**src/rtl/mag_req_arbiter.sv**
```systemverilog
// Round-robin front end sharing one sqrt(a^2+b^2) unit between N requesters; tracks in-flight IDs
// and routes results back in order. Optional watchdog: define MAG_ARB_WDOG_EN.
module mag_req_arbiter #(
  parameter int N            = 4,
  parameter int IDW          = 2,
  parameter int MAX_INFLIGHT = 8,
  parameter int WDOG_CYC     = 64
) (
  input  logic             clk,
  input  logic             rst_n,
  input  logic [N-1:0]     req_vld,
  input  logic [N*8-1:0]   req_a,
  input  logic [N*8-1:0]   req_b,
  output logic [N-1:0]     req_rdy,
  output logic [7:0]       u_a,
  output logic [7:0]       u_b,
  output logic             u_i_vld,
  input  logic             u_o_vld,
  input  logic [7:0]       u_sqrt,
  input  logic [15:0]      u_remain,
  output logic [N-1:0]     rsp_vld,
  output logic [IDW-1:0]   rsp_id,
  output logic [7:0]       rsp_sqrt,
  output logic [15:0]      rsp_remain,
  output logic             err_spur,
  output logic             err_tmo
);

  localparam int PW = $clog2(MAX_INFLIGHT);
  localparam int CW = $clog2(MAX_INFLIGHT + 1);

  logic [IDW-1:0] r_ptr;
  logic [CW-1:0]  r_inflight;
  logic [PW-1:0]  r_wr;
  logic [PW-1:0]  r_rd;
  logic [IDW-1:0] r_fifo [MAX_INFLIGHT];
  logic           r_u_i_vld;
  logic [7:0]     r_u_a;
  logic [7:0]     r_u_b;
  logic [N-1:0]   r_rsp_vld;
  logic [IDW-1:0] r_rsp_id;
  logic [7:0]     r_rsp_sqrt;
  logic [15:0]    r_rsp_remain;
  logic           r_spur;

  logic [7:0]     w_a [N];
  logic [7:0]     w_b [N];
  logic           w_found;
  logic [IDW-1:0] w_win;
  logic [IDW-1:0] w_idx;
  logic           w_full;
  logic           w_acc;
  logic           w_pop;
  logic           w_tmo;
  logic [N-1:0]   w_gnt;

  for (genvar gi = 0; gi < N; gi++) begin : g_ops
    assign w_a[gi] = req_a[8*gi +: 8];
    assign w_b[gi] = req_b[8*gi +: 8];
  end

  // Walk offsets from far to near so the channel closest after the pointer wins.
  always_comb begin
    w_found = 1'b0;
    w_win   = '0;
    w_idx   = '0;
    for (int k = N; k >= 1; k--) begin
      w_idx = IDW'((int'(r_ptr) + k) % N);
      if (req_vld[w_idx]) begin
        w_found = 1'b1;
        w_win   = w_idx;
      end
    end
  end

  assign w_full = (r_inflight == CW'(MAX_INFLIGHT));
  assign w_acc  = w_found & ~w_full;
  assign w_pop  = u_o_vld & (r_inflight != '0);

  always_comb begin
    w_gnt = '0;
    if (w_acc) w_gnt[w_win] = 1'b1;
  end

  assign req_rdy = w_gnt;

`ifdef MAG_ARB_WDOG_EN
  localparam int WW = $clog2(WDOG_CYC + 1);
  logic [WW-1:0] r_wdog;
  logic          r_tmo;

  assign w_tmo = (r_inflight != '0) & ~u_o_vld & (r_wdog == WW'(WDOG_CYC));

  always_ff @(posedge clk) begin
    if (!rst_n) begin
      r_wdog <= '0;
      r_tmo  <= 1'b0;
    end else begin
      r_tmo <= w_tmo;
      if (r_inflight == '0 || u_o_vld || w_tmo) r_wdog <= '0;
      else                                      r_wdog <= r_wdog + 1'b1;
    end
  end

  assign err_tmo = r_tmo;
`else
  assign w_tmo   = 1'b0 & (WDOG_CYC > 0);
  assign err_tmo = 1'b0;
`endif

  // ID storage holds no state worth resetting; pointers and count define validity.
  always_ff @(posedge clk) begin
    if (rst_n && w_acc) r_fifo[r_wr] <= w_win;
  end

  always_ff @(posedge clk) begin
    if (!rst_n) begin
      r_ptr        <= IDW'(N - 1);
      r_inflight   <= '0;
      r_wr         <= '0;
      r_rd         <= '0;
      r_u_i_vld    <= 1'b0;
      r_u_a        <= '0;
      r_u_b        <= '0;
      r_rsp_vld    <= '0;
      r_rsp_id     <= '0;
      r_rsp_sqrt   <= '0;
      r_rsp_remain <= '0;
      r_spur       <= 1'b0;
    end else begin
      r_u_i_vld <= w_acc;
      r_rsp_vld <= '0;
      if (w_acc) begin
        r_ptr <= w_win;
        r_u_a <= w_a[w_win];
        r_u_b <= w_b[w_win];
        r_wr  <= r_wr + 1'b1;
      end
      if (w_pop) begin
        r_rsp_vld[r_fifo[r_rd]] <= 1'b1;
        r_rsp_id                <= r_fifo[r_rd];
        r_rsp_sqrt              <= u_sqrt;
        r_rsp_remain            <= u_remain;
        r_rd                    <= r_rd + 1'b1;
      end
      if (u_o_vld && r_inflight == '0) r_spur <= 1'b1;
      // A flush keeps an accept from the same cycle as the sole surviving entry.
      if (w_tmo) begin
        r_rd       <= r_wr;
        r_inflight <= CW'(w_acc);
      end else if (w_acc && !w_pop) begin
        r_inflight <= r_inflight + 1'b1;
      end else if (!w_acc && w_pop) begin
        r_inflight <= r_inflight - 1'b1;
      end
    end
  end

  assign u_i_vld    = r_u_i_vld;
  assign u_a        = r_u_a;
  assign u_b        = r_u_b;
  assign rsp_vld    = r_rsp_vld;
  assign rsp_id     = r_rsp_id;
  assign rsp_sqrt   = r_rsp_sqrt;
  assign rsp_remain = r_rsp_remain;
  assign err_spur   = r_spur;

endmodule

```
**config.mk**
```make
export PLATFORM = asap7
export DESIGN_NAME = mag_req_arbiter
export DESIGN_NICKNAME = d
export VERILOG_FILES = /design/src/rtl/mag_req_arbiter.sv
export SDC_FILE = /design/constraint.sdc
export NUM_CORES = 1
export LEC_CHECK = 0
export BUFFER_PORTS_ARGS = -buffer_cell BUFx2_ASAP7_75t_R
export CORE_MARGIN = 2
export CORE_UTILIZATION = 41
export CORNER = TC
export CTS_BUF_LIST = BUFx4_ASAP7_75t_R
export DETAILED_ROUTE_END_ITERATION = 12
export GPL_ROUTABILITY_DRIVEN = 0
export PLACE_DENSITY = 0.7
export RECOVER_POWER = 25
export SLEW_MARGIN = 20
export SYNTH_ARGS = -nofsm -noshare
export SYNTH_HDL_FRONTEND = slang
export SYNTH_SLANG_ARGS = --single-unit
```
**constraint.sdc**
```tcl
# times in ps, capacitances in fF
create_clock -name clk -period 410 [get_ports clk]
set_input_delay 123 -clock clk [delete_from_list [all_inputs] [get_ports clk]]
set_output_delay 123 -clock clk [all_outputs]
set_load 0.5 [all_outputs]
```
**asap7_excerpts/config.mk**
```make
# Some lines of asap7/config.mk
# A value set with ?= is a default, which the design's own settings replace.
export DONT_USE_CELLS          = *x1p*_ASAP7* *xp*_ASAP7*
export DONT_USE_CELLS          += SDF* ICG*
export IO_PLACER_H             ?= M4
export IO_PLACER_V             ?= M5
export PLACE_DENSITY ?= 0.60
export MIN_ROUTING_LAYER       ?= M2
export MIN_CLK_ROUTING_LAYER   ?= M4
export MAX_ROUTING_LAYER       ?= M7
```
**asap7_excerpts/tech.lef**
```lef
# Some lines of asap7/lef/asap7_tech_1x_201209.lef
LAYER M1
  TYPE ROUTING ;
  DIRECTION VERTICAL ;
  PITCH 0.036 ;
  WIDTH 0.018 ;
END M1
LAYER M2
  TYPE ROUTING ;
  DIRECTION HORIZONTAL ;
  WIDTH 0.018 ;
  PITCH 0.045 0.036 ;
END M2
LAYER M3
  TYPE ROUTING ;
  DIRECTION VERTICAL ;
  PITCH 0.036 ;
  WIDTH 0.018 ;
END M3
LAYER M4
  TYPE ROUTING ;
  DIRECTION HORIZONTAL ;
  PITCH 0.048 ;
  WIDTH 0.024 ;
END M4
LAYER M5
  TYPE ROUTING ;
  DIRECTION VERTICAL ;
  PITCH 0.048 ;
  WIDTH 0.024 ;
END M5
LAYER M6
  TYPE ROUTING ;
  DIRECTION HORIZONTAL ;
  PITCH 0.064 ;
  WIDTH 0.032 ;
END M6
LAYER M7
  TYPE ROUTING ;
  DIRECTION VERTICAL ;
  PITCH 0.064 ;
  WIDTH 0.032 ;
  TYPE ROUTING ;
  DIRECTION VERTICAL ;
END M7
# Some lines of asap7/lef/asap7sc7p5t_28_R_1x_220121a.lef
SITE asap7sc7p5t
  CLASS CORE ;
  SIZE 0.054 BY 0.270 ;
END asap7sc7p5t
```
**asap7_excerpts/setRC.tcl**
```tcl
# Some lines of asap7/setRC.tcl
# Resistance in kohm and capacitance in fF, per um of wire. Final timing uses extracted values instead.
set_layer_rc -layer M2 -resistance 4.62311E-02 -capacitance 1.84542E-01
set_layer_rc -layer M3 -resistance 3.63251E-02 -capacitance 1.53955E-01
set_layer_rc -layer M4 -resistance 2.03083E-02 -capacitance 1.89434E-01
set_layer_rc -layer M5 -resistance 1.93005E-02 -capacitance 1.71593E-01
set_layer_rc -layer M6 -resistance 1.18619E-02 -capacitance 1.76146E-01
set_layer_rc -layer M7 -resistance 1.25311E-02 -capacitance 1.47030E-01
set_wire_rc -signal -resistance 3.23151E-02 -capacitance 1.73323E-01
set_wire_rc -clock -resistance 5.13971E-02 -capacitance 1.44549E-01
```
**asap7_excerpts/cells.lib**
```liberty
/* Parts of the Liberty data used for synthesis and timing (excerpt, values as in the source).
   Cells: for some kinds of gate, the type with the most total area after synthesis of the first
   run. It also covers part of the worst setup path after layout of the first run. Delay tables are
   given for some arcs of that path, cut to the rows and columns near its slews and loads. Of an
   arc's conditions, only those that set its delay on the path are kept. Units and nominal
   conditions, the same in each file, are given once. Other cells, attributes and tables are
   omitted. */
/* asap7/lib/NLDM/asap7sc7p5t_AO_RVT_TT_nldm_211120.lib.gz */
library (asap7sc7p5t_AO_RVT_TT_nldm_211120) {
  delay_model : table_lookup;
  capacitive_load_unit (1,ff);
  leakage_power_unit : "1pW";
  time_unit : "1ps";
  voltage_unit : "1V";
  nom_temperature : 25;
  nom_voltage : 0.7;
  operating_conditions (PVT_0P7V_25C) {
    process : 1;
    temperature : 25;
    voltage : 0.7;
  }
  cell (AO221x1_ASAP7_75t_R) {
    area : 0.1458;
    leakage_power () {
      value : 116.07;
    }
    pin (Y) {
      direction : output;
      function : "(A1 * A2) + (B1 * B2) + (C)";
    }
    pin (A1) {
      direction : input;
      capacitance : 0.47191;
    }
    pin (A2) {
      direction : input;
      capacitance : 0.437606;
    }
    pin (B1) {
      direction : input;
      capacitance : 0.517836;
    }
    pin (B2) {
      direction : input;
      capacitance : 0.484954;
    }
    pin (C) {
      direction : input;
      capacitance : 0.481658;
    }
  }
}
/* asap7/lib/NLDM/asap7sc7p5t_INVBUF_RVT_TT_nldm_220122.lib.gz */
library (asap7sc7p5t_INVBUF_RVT_TT_nldm_211120) {
  lu_table_template (delay_template_7x7_x1) {
    variable_1 : input_net_transition;
    variable_2 : total_output_net_capacitance;
  }
  cell (BUFx12f_ASAP7_75t_R) {
    area : 0.26244;
    pin (Y) {
      direction : output;
      function : "A";
      timing () {
        related_pin : "A";
        timing_sense : positive_unate;
        timing_type : combinational;
        cell_fall (delay_template_7x7_x1) {
          index_1 ("5, 10");
          index_2 ("5.76, 11.52");
          values ( \
            "16.2531, 18.6136", \
            "18.1214, 20.4883" \
          );
        }
      }
    }
    pin (A) {
      direction : input;
      capacitance : 2.34288;
    }
  }
  cell (BUFx3_ASAP7_75t_R) {
    area : 0.08748;
    pin (Y) {
      direction : output;
      function : "A";
      timing () {
        related_pin : "A";
        timing_sense : positive_unate;
        timing_type : combinational;
        cell_rise (delay_template_7x7_x1) {
          index_1 ("10, 20, 40");
          index_2 ("1.44, 2.88");
          values ( \
            "17.108, 19.5031", \
            "20.3993, 22.7706", \
            "25.6271, 28.069" \
          );
        }
      }
    }
    pin (A) {
      direction : input;
      capacitance : 0.62959;
    }
  }
  cell (INVx1_ASAP7_75t_R) {
    area : 0.04374;
    leakage_power () {
      value : 51.1588;
    }
    pin (Y) {
      direction : output;
      function : "!A";
    }
    pin (A) {
      direction : input;
      capacitance : 0.619928;
    }
  }
}
/* asap7/lib/NLDM/asap7sc7p5t_OA_RVT_TT_nldm_211120.lib.gz */
library (asap7sc7p5t_OA_RVT_TT_nldm_211120) {
  lu_table_template (delay_template_7x7_x1) {
    variable_1 : input_net_transition;
    variable_2 : total_output_net_capacitance;
  }
  cell (OA211x2_ASAP7_75t_R) {
    area : 0.11664;
    leakage_power () {
      value : 158.446;
    }
    pin (Y) {
      direction : output;
      function : "(A1 * B * C) + (A2 * B * C)";
      timing () {
        related_pin : "B";
        timing_sense : positive_unate;
        timing_type : combinational;
        when : "(A1 * A2 * C)";
        cell_fall (delay_template_7x7_x1) {
          index_1 ("10, 20, 40");
          index_2 ("2.88, 5.76");
          values ( \
            "40.8781, 47.2683", \
            "44.159, 50.5925", \
            "51.6978, 58.1822" \
          );
        }
      }
    }
    pin (A1) {
      direction : input;
      capacitance : 0.488092;
    }
    pin (A2) {
      direction : input;
      capacitance : 0.516908;
    }
    pin (B) {
      direction : input;
      capacitance : 0.393812;
    }
    pin (C) {
      direction : input;
      capacitance : 0.404454;
    }
  }
}
/* asap7/lib/NLDM/asap7sc7p5t_SEQ_RVT_TT_nldm_220123.lib */
library (asap7sc7p5t_SEQ_RVT_TT_nldm_220123) {
  cell (DFFHQNx1_ASAP7_75t_R) {
    area : 0.2916;
    leakage_power () {
      value : 229.737;
    }
    pin (QN) {
      direction : output;
      function : "IQN";
    }
    pin (CLK) {
      direction : input;
      capacitance : 0.474736;
    }
    pin (D) {
      direction : input;
      capacitance : 0.558822;
    }
    ff (IQN,IQNN) {
      clocked_on : "CLK";
      next_state : "!D";
    }
  }
}
/* asap7/lib/NLDM/asap7sc7p5t_SIMPLE_RVT_TT_nldm_211120.lib.gz */
library (asap7sc7p5t_SIMPLE_RVT_TT_nldm_211120) {
  lu_table_template (delay_template_7x7_x1) {
    variable_1 : input_net_transition;
    variable_2 : total_output_net_capacitance;
  }
  cell (AND2x4_ASAP7_75t_R) {
    area : 0.1458;
    pin (Y) {
      direction : output;
      function : "(A * B)";
      timing () {
        related_pin : "A";
        timing_sense : positive_unate;
        timing_type : combinational;
        cell_fall (delay_template_7x7_x1) {
          index_1 ("5, 10");
          index_2 ("2.88, 5.76");
          values ( \
            "19.2919, 22.3736", \
            "21.0385, 24.1266" \
          );
        }
      }
    }
    pin (A) {
      direction : input;
      capacitance : 1.02282;
    }
    pin (B) {
      direction : input;
      capacitance : 0.986417;
    }
  }
  cell (AND3x1_ASAP7_75t_R) {
    area : 0.08748;
    leakage_power () {
      value : 100.76;
    }
    pin (Y) {
      direction : output;
      function : "(A * B * C)";
    }
    pin (A) {
      direction : input;
      capacitance : 0.589755;
    }
    pin (B) {
      direction : input;
      capacitance : 0.553015;
    }
    pin (C) {
      direction : input;
      capacitance : 0.55229;
    }
  }
  cell (NOR2x2_ASAP7_75t_R) {
    area : 0.1458;
    pin (Y) {
      direction : output;
      function : "(!A * !B)";
      timing () {
        related_pin : "B";
        timing_sense : negative_unate;
        timing_type : combinational;
        cell_rise (delay_template_7x7_x1) {
          index_1 ("10, 20");
          index_2 ("1.44, 2.88, 5.76");
          values ( \
            "9.89096, 12.8734, 18.6496", \
            "12.4282, 16.01, 21.7877" \
          );
        }
      }
    }
    pin (A) {
      direction : input;
      capacitance : 1.93079;
    }
    pin (B) {
      direction : input;
      capacitance : 2.05083;
    }
  }
  cell (OR2x6_ASAP7_75t_R) {
    area : 0.17496;
    pin (Y) {
      direction : output;
      function : "(A) + (B)";
      timing () {
        related_pin : "B";
        timing_sense : positive_unate;
        timing_type : combinational;
        cell_fall (delay_template_7x7_x1) {
          index_1 ("10, 20, 40");
          index_2 ("5.76, 11.52");
          values ( \
            "29.956, 34.509", \
            "32.5773, 37.1415", \
            "37.5154, 42.0863" \
          );
        }
      }
    }
    pin (A) {
      direction : input;
      capacitance : 1.01676;
    }
    pin (B) {
      direction : input;
      capacitance : 1.00292;
    }
  }
  cell (OR3x1_ASAP7_75t_R) {
    area : 0.08748;
    pin (Y) {
      direction : output;
      function : "(A) + (B) + (C)";
      timing () {
        related_pin : "C";
        timing_sense : positive_unate;
        timing_type : combinational;
        cell_fall (delay_template_7x7_x1) {
          index_1 ("5, 10");
          index_2 ("0.72, 1.44");
          values ( \
            "27.9606, 31.5357", \
            "29.074, 32.6708" \
          );
        }
      }
    }
    pin (A) {
      direction : input;
      capacitance : 0.591509;
    }
    pin (B) {
      direction : input;
      capacitance : 0.553062;
    }
    pin (C) {
      direction : input;
      capacitance : 0.553348;
    }
  }
}
```
Yosys cells after proc, flatten, opt, wreduce, memory -nomap -nowiden
Memory sizes are Yosys's and may differ from the RTL's. A register that Yosys moved wholly into a read port is not among the register bits. Index checks and enable logic that the tools add are counted.

Bits in registers: 60. RAM bits: 16. Memories: 1. Input bits: 95.

Reduce and logical (&&, ||, !) cells: 12. Equal/unequal tests: 1. Add/subtract/negate cells: 8. Multiplexer cells: 33. Magnitude comparators: 9. Bitwise logic cells: 4.

Memories: r_fifo (words 8, bits a word 2, read ports 1, clocked after memory_dff 1, write ports 1, RTL line 36) `logic [IDW-1:0] r_fifo [MAX_INFLIGHT];`.

Operators by type and width (count): $bmux 8 s2 (2); $mux 8 (4); $lt 2x3->1 const B (6); $mux 1 (12); $mux 4 (3); $bmux 1 s2 (4); $mux 2 (4); $add 3x1->3 const B (2); $logic_and 1x1->1 (6); $mux 3 (2); $add 2x1->2 const B (2); $add 2x2->2 const B (2); $add 4x1->4 const B (1); $demux 1 s2 (2); $eq 4x4->1 const B (1); $ge 2x1->1 const B (2); $logic_not 4->1 (1); $reduce_bool 4->1 (1); $sub 4x1->4 const B (1); $ge 3x3->1 const B (1); $not 2->3 (1); $and 1x1->1 (2); $logic_not 1->1 (2); $reduce_and 2->1 (1); other kinds (2) (2).

Longest topological paths before layout
Gate-level depths: netlist of the first run.

Word-level depth: 12. Mapped depth: 10. Depth with buffers taken out: 9.

Worst setup path after synthesis of the first run
Ideal clock, no wire load.

Path kind: input -> output. From: input port req_vld[3]. To: output port req_rdy[0]. Data arrival time: 298.1 ps. Slack: -11.1 ps. Stages on the path: 8. Required time: 287.0 ps. Path buffers: 3. Cell sequence: AND2x2 OR3x1 OA211x2 BUFx6f OR2x2 BUFx6f BUFx12f NOR2x1.

Cells in the longest elaborated chain, start to end: 11. Elaborated cells between the ends (all ways): 23. Those cells by class: order compare (2); mux (19); bitwise (1); reduce/logical (1).

RTL lines: from (decl) (RTL line 11) `input logic [N-1:0] req_vld,`; $bmux 1 s2 (RTL line 69) `if (req_vld[w_idx]) begin`; $mux 1 (implied by the code) (RTL line 69); $mux 2 (4 in a row) (RTL line 69); $lt 2x3->1 (implied by the code) or $ge 2x1->1 (tied branches) (RTL line 82) `if (w_acc) w_gnt[w_win] = 1'b1;`; $logic_and 1x1->1 (implied by the code) (RTL line 82); $mux 1 (implied by the code) (RTL line 82); $demux 1 s2 (RTL line 82); $mux 4 (*) (RTL line 82); to (decl) (RTL line 14) `output logic [N-1:0] req_rdy,`.

Every way passes the cells marked *; elsewhere a longest branch is shown, timed or not. The select of a mux whose other input is x is not followed.

Final worst setup path of the first run
From: input port req_vld[3]. To: output port req_rdy[1].

Same word-level chain as after synthesis.

Cells and area after synthesis of the first run, for the excerpt's cell types
Cells by type: DFFHQNx1 (count 79, total area 23.036 µm²); OA211x2 (count 37, total area 4.316 µm²); AND3x1 (count 47, total area 4.112 µm²); AO221x1 (count 25, total area 3.645 µm²); INVx1 (count 71, total area 3.106 µm²); OR3x1 (count 16, total area 1.400 µm²); BUFx12f (count 1, total area 0.262 µm²); BUFx3 (count 3, total area 0.262 µm²); types not in the excerpt (23) (count 193, total area 18.808 µm²); all cells (count 472, total area 58.947 µm²).

Slew, load and delay along the final worst setup path of the first run
Loads are pin plus wire capacitance. Wire resistance can move a delay away from a plain table lookup.

Path kind: input -> output. Arrival at the input port: 123.0 ps.

Arc by arc: BUFx12f (pins A to Y, transitions fall to fall, wire delay to the input 0.3 ps, input slew 1.0 ps, fanout 2, load capacitance 2.32 fF, cell delay 13.3 ps); AND2x4 (pins A to Y, transitions fall to fall, wire delay to the input 0.1 ps, input slew 6.3 ps, fanout 1, load capacitance 0.79 fF, cell delay 17.5 ps); OR3x1 (pins C to Y, transitions fall to fall, wire delay to the input 0.1 ps, input slew 6.9 ps, fanout 1, load capacitance 0.50 fF, cell delay 27.3 ps); OA211x2 (pins B to Y, transitions fall to fall, wire delay to the input 0.0 ps, input slew 11.3 ps, fanout 3, load capacitance 3.84 fF, cell delay 43.3 ps); OR2x6 (pins B to Y, transitions fall to fall, wire delay to the input 0.2 ps, input slew 24.1 ps, fanout 4, load capacitance 5.85 fF, cell delay 33.3 ps); NOR2x2 (pins B to Y, transitions fall to rise, wire delay to the input 0.8 ps, input slew 15.6 ps, fanout 1, load capacitance 0.80 fF, cell delay 9.8 ps); BUFx3 (pins A to Y, transitions rise to rise, wire delay to the input 0.1 ps, input slew 10.6 ps, fanout 1, load capacitance 1.48 fF, cell delay 17.3 ps).

Data arrival time: 286.7 ps. Required time: 287.0 ps. Slack: 0.3 ps.

==> results of run 1 <==
## per-stage QoR
| step | total power [W] | std cells |
|---|---|---|
| after global placement | 0.000739 | 686 |
| after floorplan | 0.000662 | 472 |
| after global routing | 0.000907 | 706 |
| after detailed placement | 0.000742 | 686 |
| final | 0.000871 | 706 |
| after CTS | 0.000876 | 704 |
## worst max-delay path by stage
| stage | end | cells past startpoint |
|---|---|---|
| finish | req_rdy[1] | 7 |
| global placement | req_rdy[0] | 7 |
| floorplan | req_rdy[0] | 8 |
| CTS | req_rdy[0] | 6 |
| detailed placement | req_rdy[0] | 7 |
| global route | req_rdy[3] | 6 |
## logic make-up (layout without fill, tap and decap cells)
logic type	Yosys count	after routing	share of synthesized area [%]
AO/OA/AOI/OAI	118	118	23.9
XOR/XNOR	7	7	1.90
adder cells (fa/ha/maj)	1	1	0.346
buffers and inverters	108	256	10.5
flip-flops	79	79	39.1
other	1	1	0.0742
AND/OR/NAND/NOR	158	158	24.2
## sequential cells by signal (all words and copies together) (netlist names), named ones only
name	flops
u_i_vld	1
u_a	8
r_inflight	4
r_wr	3
r_fifo	16
rsp_sqrt	8
rsp_id	2
err_spur	1
rsp_vld	4
rsp_remain	16
r_ptr	2
u_b	8
r_rd	3
## cell type report
class                      count  area (µm²)  share of cell area [%]
inverter                      71        3.13                    4.27
tap                           86        2.51                    3.42
clock inverter                 6       0.554                   0.755
tie                            1      0.0437                  0.0596
timing repair buffer         169        13.0                    17.7
multi-input combinational    284        30.1                    41.0
clock buffer                  10        1.02                    1.39
sequential                    79        23.0                    31.4
## layer usage
metal	global-route usage, %	vias up
M3	11.2	377
M6	0	0
M5	1.81	0
M4	6.55	52
M1	-	1901
M2	14.3	2388
M7	0	-
## power groups by stage
stage / registers, W / clock network (W) / logic (W)
floorplan: 0.000382 / 0 / 0.000281
global placement: 0.000388 / 0 / 0.000351
detailed placement: 0.000389 / 0 / 0.000353
CTS: 0.000378 / 0.000140 / 0.000358
global route: 0.000382 / 0.000147 / 0.000378
finish: 0.000378 / 0.000137 / 0.000356
## cells in the mapped netlist
| cell type | n |
|---|---|
| DFFHQNx1 | 79 |
| INVx1 | 71 |
| AND3x1 | 47 |
| OA211x2 | 37 |
| OA21x2 | 33 |
| BUFx2 | 31 |
| NAND2x1 | 27 |
| OR2x2 | 27 |
| AO221x1 | 25 |
| OR3x1 | 16 |
| AND2x2 | 15 |
| AO21x1 | 10 |
| AND3x2 | 8 |
| NOR2x1 | 8 |
| AO221x2 | 7 |
| XNOR2x2 | 5 |
| AND4x1 | 4 |
| OAI21x1 | 4 |
| BUFx3 | 3 |
| BUFx6f | 2 |
| NAND3x1 | 2 |
| XOR2x2 | 2 |
| AND5x1 | 1 |
| AOI211x1 | 1 |
| AOI21x1 | 1 |
| BUFx12f | 1 |
| FAx1 | 1 |
| NAND2x2 | 1 |
| OR4x1 | 1 |
| OR4x2 | 1 |
| TIELOx1 | 1 |
## worst max-delay path: stages
cell and delay, ps:
BUFx12f 13, AND2x4 17, OR3x1 27, OA211x2 43
OR2x6 33, NOR2x2 10, BUFx3 17
## timing repair
item                                    4_1_cts  5_1_grt
endpoints found under the setup margin        4        4
resized for setup                             9        3
setup buffers                                 2        2
pin swaps                                     4        8
==> reports/metrics.cfg, run 1 <==
[power]
clkPwrFrac_pct=15.8
p_seq_share_pct=43.4
p_leak_nw=62.9
swShare_pct=31.6
comb_power_share_pct=40.8
p_switching_w=0.000275
ir_worst_vdd_mv=3.71
p_per_area_nw_per_um2=11900
p_int_w=0.000596

[setup_path]
crit_path_end_kind=output port
r2r_slack_ps=86
crit_type=primary input to output port
worstSetupStartpoint=req_vld[3]
timing.rr.end=u_b[5]$_SDFFE_PN0P_
arrival_ps=287
startpoint_type=primary input
cp_max_fo=4
cp.required_ps=287
r2r-start=r_ptr[1]$_SDFFE_PN1P_
reg2regPathDepth=8

[final_layout]
layout_common_cells=144 x BUFx2, 79 x DFFHQNx1, 69 x INVx1
drive_gt1_share_pct=52.6
final_common_cell=BUFx2
area_delta_synth_final_pct=24.4
nNetsFinal=711
utilization_pct=52.9
final_cell_area_um2=73.3
fillers=713
antenna_cells=0

[detailed_routing]
route.detailed.drc=0
drtIter0Drc=176
route.detailed.wl_per_inst_um=2.05
drt_pass1_iterations=4
routed_via_density=6.68
wl_m2_um=534
m3_length_um=582
dr_total_vias=4718
ant_nets=0
wl_um=1450
wl_m4_um=287
topRoutingLayerUsed=M5

[floorplan]
rows=43
start_util_pct=42.5
io_pins=148
fp.dieH_um=16.0
fp.coreArea_um2=139
die_w_um=16.0
dieArea_um2=256

[timing]
max_freq_ghz=2.44
min_period_ps=410
drv_slew=0
hold_viol_final=0
skew_ps=4.49
fin_setup_tns_ps=0
worst_slack_ps=0.251
rsz0062_at_grt=yes
slew_headroom_pct=59.2
hold_slack_ps=65.4
finalCritPeriodShare_pct=99.9
worst_pin_slew_ps=131
final-setup-viol-count=0

[logic_synthesis]
synth.top_cell.area_share_pct=39.1
seq_area_frac_synth_pct=39.1
synth-seq-cells=79
synth_cells=472
yosysTopAreaCell=DFFHQNx1
synth.avg_cell_area_um2=0.125
netlist_area_um2=58.9
ys_types=31
yosys-top-cells-area=DFFHQNx1 39%, OA211x2 7.3%, AND3x1 7.0%
yosys_warnings=1
syn_nets=568

[place]
dpl_cell_area_um2=71.0
io_buffer_count=146
dp_hpwl_um=1120
pre_cts_slack_ps=-12.2

[job]
drv_cap=0

[clock_tree]
insertion_delay_ps=65
cts.hold.buffers_added=0
cts_root_buf=BUFx4
clk_pin_slew_ps=26
cts_made_buffers=9
ctsLongestPathBuffers=2
clock-sinks=79
cts_tree=built
cts_max_level=3

[hold_path]
hold_path_class=register to register
hold_depth=2
min_to=r_fifo[3][1]$_DFFE_PP_
hp-start=r_fifo[3][1]$_DFFE_PP_

[outcome]
status=finished, final reports clean

[grt]
grt_util_all_layers_pct=6.81
grt_pass1_wl_um=2310
grt_max_degree=61
globalRouteOverflowTotal=0
grt_pass1_vias=4412

(Power assumes the default switching activity.)
==> run 2: changes to the inputs <==
- ABC_AREA: default -> 1
- CORE_ASPECT_RATIO: default -> 0.9
- CORE_MARGIN: 2 -> default
- PLACE_DENSITY: 0.7 -> 0.69
==> run 2 against run 1 <==
Against the previous run:
- the run now ends with negative setup slack unresolved
- clock skew up 0.33 ps
- via count is 9.5% higher
- sequential cell count did not move
- synthesized area grew 11%
- largest power group is now combinational logic
- highest routed layer unchanged
==> reports/metrics.cfg, run 2 <==
[outcome]
violations=negative setup slack
status=complete, but fails checks

[detailed_routing]
dr_total_vias=5168  ; +9.5%
route.detailed.drc=0  ; unchanged
route.detailed.wl_per_inst_um=1.75  ; -15%
drtIter0Drc=51  ; -71%
wl_um=1430  ; -1.3%
drt_pass1_iterations=4  ; unchanged
ant_nets=0  ; unchanged
routed_via_density=6.33  ; -5.3%

[clock_tree]
ctsLongestPathBuffers=2  ; unchanged
cts_tree=built
cts_root_buf=BUFx4
insertion_delay_ps=65  ; about the same
clock-sinks=79  ; unchanged
cts_made_buffers=9  ; unchanged
clk_pin_slew_ps=27  ; about the same
cts.hold.buffers_added=0  ; unchanged
cts_max_level=3  ; unchanged

[setup_path]
startpoint_type=register
cp_max_fo=8  ; +4
r2r-start=r_ptr[0]$_SDFFE_PN1P_
worstSetupStartpoint=r_ptr[0]$_SDFFE_PN1P_
crit_path_end_kind=output port
crit_type=register to output port
arrival_ps=347  ; +60 ps
cp.required_ps=287  ; about the same

[grt]
globalRouteOverflowTotal=0  ; unchanged
grt_pass1_wl_um=2340  ; +1.3%
grt_util_all_layers_pct=8.44  ; +1.6 points
grt_pass1_vias=5048  ; +14%
grt_max_degree=32  ; -48%

[power]
clkPwrFrac_pct=8.6  ; -7.2 points
p_total_w=0.00165  ; +89%
p_per_area_nw_per_um2=19600  ; +65%
comb_power_share_pct=66.3  ; +25 points
p_leak_nw=73.2  ; +16%
p_int_w=0.000929  ; +56%
p_switching_w=0.000716  ; +160%
swShare_pct=43.5  ; +12 points
p_seq_share_pct=25.1  ; -18 points
ir_worst_vdd_mv=5.38  ; +45%

[timing]
finalCritPeriodShare_pct=115  ; +15 points
slew_headroom_pct=65.9  ; +6.7 points
hold_viol_final=0  ; unchanged
final-setup-viol-count=4  ; +4
max_freq_ghz=2.13  ; -13%
skew_ps=4.82  ; +0.334 ps
worst_slack_ps=-60.1  ; -60.4 ps
rsz0062_at_grt=yes
min_period_ps=470  ; +60.4 ps
worst_pin_slew_ps=109  ; -21.4 ps
fin_setup_tns_ps=-226  ; -226 ps
drv_slew=0  ; unchanged

[final_layout]
nNetsFinal=820  ; +15%
drive_gt1_share_pct=47.5  ; -5.1 points
area_delta_synth_final_pct=28.5
layout_common_cells=144 x BUFx2, 79 x OA21x2, 79 x DFFHQNx1
antenna_cells=0  ; unchanged
final_common_cell=BUFx2

[place]
io_buffer_count=146  ; unchanged
dp_hpwl_um=1130  ; +1.6%
pre_cts_slack_ps=-40.3  ; -28.1 ps

[hold_path]
hp-start=r_fifo[4][0]$_DFFE_PP_
hold_path_class=register to register

[logic_synthesis]
netlist_area_um2=65.4  ; +11%
synth.top_cell.area_share_pct=35.2  ; -3.9 points
synth-seq-cells=79  ; unchanged
syn_nets=640  ; +13%
yosysTopAreaCell=DFFHQNx1
ys_types=28  ; -9.7%
yosys_warnings=1  ; unchanged
synth.avg_cell_area_um2=0.120  ; -3.7%
synth_commonest_cells=79 x DFFHQNx1, 79 x OA21x2, 75 x INVx1
synth_cells=544  ; +15%
yosys-top-cells-area=DFFHQNx1 35%, OA21x2 12%, OAI21x1 11%
synth-async-reset-ratio_pct=0  ; unchanged
seq_area_frac_synth_pct=35.2  ; -3.9 points
synthFlopType=DFFHQNx1

[floorplan]
dieArea_um2=214  ; -16%
start_util_pct=41.5  ; -1.1 points
fp.coreArea_um2=158  ; +14%
io_pins=148  ; unchanged
fp.dieH_um=14.0  ; -13%
rows=44  ; +2.3%
die_w_um=15.3  ; -4.2%

[job]
drv_cap=0  ; unchanged

[run 2: cell type report]
| cell class | instances | area, µm² |
|---|---|---|
| Fill cell | 807 | 73.7 |
| Multi-Input combinational cell | 355 | 37.1 |
| Sequential cell | 79 | 23.0 |
| Timing Repair Buffer | 200 | 15.7 |
| Inverter | 78 | 3.62 |
| Tap cell | 88 | 2.57 |
| Clock inverter | 7 | 1.09 |
| Clock buffer | 9 | 0.919 |
| Tie cell | 1 | 0.0437 |
[run 2: cell families after synthesis]
family                     count (synthesis)  synth area share, %
and+or+nand+nor                          135                 18.7
other                                      1               0.0669
xor gates and xnor gates                   3                0.758
AOI/OAI and AO/OA                        216                 35.5
DFF                                       79                 35.2
buffers and inverters                    109                 9.45
adders and majority gates                  1                0.312
[run 2: worst paths after layout]
kind / to / slack, ps / cells after the start
worst max register to register: r_fifo[5][1]$_DFFE_PP_ / 12 / 15
worst max-delay path: req_rdy[0] / -60 / 10
worst min register to register: r_fifo[4][0]$_DFFE_PP_ / 65 / 2
worst min-delay path: r_fifo[4][0]$_DFFE_PP_ / 65 / 2
[run 2: power by group through the flow]
stage,Sequential (W),Clock [W],Combinational (W)
detailed placement,0.000424,0,0.00104
global route,0.000418,0.000151,0.00115
global placement,0.000424,0,0.00103
floorplan,0.000417,0,0.000848
CTS,0.000414,0.000144,0.00107
finish,0.000414,0.000141,0.00109
[run 2: routing by layer]
| metal | wire [µm] | vias up | global-route usage [%] | share of wire [%] |
|---|---|---|---|---|
| M5 | 52 | 0 | 2.94 | 3.6 |
| M6 | 0 | 0 | 0 | 0 |
| M4 | 155 | 75 | 3.90 | 11 |
| M1 | - | 2119 | - | - |
| M2 | 562 | 2680 | 18.8 | 39 |
| M3 | 658 | 294 | 15.8 | 46 |
| M7 | 0 | - | 0 | 0 |
[run 2: metrics by stage]
step	instances	cell area, µm²	hold WS, ps	util, %
finish	817	84.1	65.4	53.3
floorplan	544	66.2	63.4	-
detailed placement	788	80.3	65.5	50.9
global placement	788	80.3	65.2	50.9
CTS	813	83.3	65.5	52.8
global route	817	84.1	67.1	53.3
[run 2: timing repair]
action | in CTS | in global routing
setup buffers | 9 | 4
gates resized for setup | 7 | 10
pin swaps | 9 | 7
gates cloned | 0 | 0
endpoints found under the setup margin | 4 | 29
[run 2: critical path: stages, from the launching register on]
cell	delay (ps)
DFFHQNx1	57
BUFx6f	26
XOR2x1	35
OAI21x1	26
NAND2x2	20
NAND2x1	15
AOI21x1	22
NOR2x2	20
INVx1	18
AND2x2	23
BUFx2	17
==> run 3: changes to the inputs <==
- CORE_MARGIN: default -> 1.5
==> run 3 against run 2 <==
Against the previous run:
- the flow still finishes with violations (negative setup slack)
- count of clock-buffer cells in the layout unchanged
- core utilization barely moved
- clock power down 9%
- routed wire length increased by 4.2%
- sequential share of layout area grew 0.65 points
- design area down 2.3%
- global-route usage down 0.98 points
==> reports/metrics.cfg, run 3 (synthesis results as in run 2) <==
[timing]
drv_slew=0  ; unchanged
hold_viol_final=0  ; unchanged
skew_ps=3.29  ; -1.53 ps
rsz0062_at_grt=yes
fin_setup_tns_ps=-222  ; +4.71 ps
worst_slack_ps=-59.2  ; +0.989 ps
max_freq_ghz=2.13  ; +0.21%
min_period_ps=469  ; -0.989 ps
finalCritPeriodShare_pct=114  ; -0.24 points
final-setup-viol-count=4  ; unchanged
worst_pin_slew_ps=116  ; +6.64 ps
slew_headroom_pct=63.8  ; -2.1 points

[clock_tree]
cts_root_buf=BUFx4
ctsLongestPathBuffers=2  ; unchanged
cts_max_level=3  ; unchanged
clk_pin_slew_ps=25  ; -2 ps
insertion_delay_ps=64  ; -2 ps
cts_tree=built
clock-sinks=79  ; unchanged
cts_made_buffers=9  ; unchanged

[final_layout]
layout_common_cells=145 x BUFx2, 79 x OA21x2, 79 x DFFHQNx1
area_delta_synth_final_pct=25.6
final_common_cell=BUFx2
nNetsFinal=805  ; -1.8%
final_cell_area_um2=82.1  ; -2.3%
antenna_cells=0  ; unchanged
fillers=839  ; +4.0%
drive_gt1_share_pct=46.3  ; -1.1 points

[power]
swShare_pct=43.9  ; +0.37 points
p_seq_share_pct=25.9  ; +0.8 points
ir_worst_vdd_mv=10.4  ; +93%
p_int_w=0.000899  ; -3.2%
p_total_w=0.00160  ; -2.6%
comb_power_share_pct=66.1  ; -0.2 points
p_leak_nw=71.2  ; -2.8%
clkPwrFrac_pct=8.0  ; -0.6 points
p_per_area_nw_per_um2=19500  ; -0.32%
p_switching_w=0.000703  ; -1.8%

[grt]
grt_pass1_wl_um=2400  ; +2.5%
grt_util_all_layers_pct=7.46  ; -0.98 points
grt_max_degree=31  ; -3.1%
grt_pass1_vias=4847  ; -4.0%
globalRouteOverflowTotal=0  ; unchanged

[setup_path]
crit_path_end_kind=output port
crit_type=register to output port
cp_max_fo=7  ; -1
r2r-start=r_ptr[0]$_SDFFE_PN1P_
arrival_ps=346  ; about the same
timing.rr.end=r_fifo[1][0]$_DFFE_PP_
startpoint_type=register
r2r_slack_ps=14  ; +2 ps
reg2regPathDepth=15  ; unchanged
cp.required_ps=287  ; about the same

[floorplan]
fp.dieH_um=15.0  ; +7.2%
die_w_um=16.3  ; +6.5%
fp.coreArea_um2=154  ; -2.3%
start_util_pct=42.4  ; +0.96 points
io_pins=148  ; unchanged
dieArea_um2=244  ; +14%
rows=43  ; -2.3%

[hold_path]
hp-start=rsp_id[1]$_SDFFE_PN0P_
min_to=rsp_id[1]$_SDFFE_PN0P_
hold_path_class=register to register
hold_depth=2  ; unchanged

[detailed_routing]
m3_length_um=651  ; -1.1%
route.detailed.drc=0  ; unchanged
routed_via_density=6.39  ; +1.1%
wl_m4_um=188  ; +21%
drtIter0Drc=74  ; +45%
dr_total_vias=5102  ; -1.3%
route.detailed.wl_per_inst_um=1.86  ; +6.7%
drt_pass1_iterations=3  ; -1
wl_m2_um=593  ; +5.5%
wl_um=1490  ; +4.2%
ant_nets=0  ; unchanged

[outcome]
status=complete, but fails checks
violations=negative setup slack

[job]
drv_cap=0  ; unchanged

[place]
dpl_cell_area_um2=79.4  ; -1.1%
dp_hpwl_um=1190  ; +5.2%
io_buffer_count=146  ; unchanged

[run 3: cell types whose count changed in the layout (fill, tap and decap cells not counted), moves of 2 or more]
| cell | before | now |
|---|---|---|
| BUFx3 | 50 | 34 |
| CKINVDCx5p33 | 2 | 0 |
| INVx3 | 0 | 2 |
| INVx6 | 4 | 2 |
[run 3: critical path: stages, from the launching register on]
cell and delay, ps:
DFFHQNx1 61, BUFx6f 27, INVx6 12, AND2x4 23, OAI21x1 21, BUFx3 24, NAND3x1 10, AOI21x1 22
NOR2x2 23, NOR2x2 17, AND2x4 21, BUFx2 17
[run 3: layout make-up]
type / instances / area (µm²) / share of cell area [%]
multi-input cells: 355 / 37.1 / 45.2
flip-flops and latches: 79 / 23.0 / 28.0
repair buffers: 185 / 14.4 / 17.6
inverters: 78 / 3.63 / 4.42
well taps: 86 / 2.51 / 3.05
clock buffers: 9 / 0.919 / 1.12
clock inverters: 5 / 0.437 / 0.532
tie cells: 1 / 0.0437 / 0.0532
[run 3: per-stage QoR]
step / instances / utilization [%] / worst slack [ps] / hold slack, ps
3_3_place_gp: 776 / 51.5 / -33.5 / 65.3
2_1_floorplan: 544 / - / -25.1 / 63.4
5_1_grt: 798 / 53.3 / -74.6 / 67.1
3_5_place_dp: 776 / 51.5 / -37.1 / 65.4
6_report: 798 / 53.3 / -59.2 / 64.7
4_1_cts: 797 / 53.0 / -60.1 / 65.4
[run 3: worst max-delay path by stage]
stage / slack [ps] / depth (start not counted) / start / endpoint
2_1_floorplan: -25 / 9 / req_vld[0] / req_rdy[2]
5_1_grt: -75 / 9 / r_ptr[0]$_SDFFE_PN1P_ / req_rdy[3]
6_report: -59 / 11 / r_ptr[0]$_SDFFE_PN1P_ / req_rdy[2]
4_1_cts: -60 / 9 / r_ptr[0]$_SDFFE_PN1P_ / req_rdy[2]
3_3_place_gp: -33 / 10 / req_vld[0] / req_rdy[0]
3_5_place_dp: -37 / 10 / req_vld[2] / req_rdy[0]
[run 3: metal layers]
metal | vias to the layer above | global-route usage, % | share of wire (%)
M7 | - | 0 | 0
M6 | 0 | 0 | 0
M5 | 0 | 2.32 | 3.6
M4 | 76 | 4.51 | 13
M3 | 289 | 13.3 | 44
M2 | 2650 | 16.7 | 40
M1 | 2087 | - | -
[run 3: power by group through the flow]
stage | combinational, W | clock (W) | sequential (W)
final | 0.00106 | 0.000128 | 0.000415
after floorplan | 0.000848 | 0 | 0.000417
after detailed placement | 0.00102 | 0 | 0.000425
after global placement | 0.00101 | 0 | 0.000425
after CTS | 0.00106 | 0.000130 | 0.000415
after global routing | 0.00112 | 0.000139 | 0.000419
[run 3: repair_timing]
| item | CTS | global route |
|---|---|---|
| resized for setup | 9 | 9 |
| pin swaps | 9 | 10 |
| endpoints found under the setup margin | 4 | 29 |
| hold endpoints to repair | 0 | 0 |
| setup buffers | 7 | 1 |
| hold buffers | 0 | 0 |
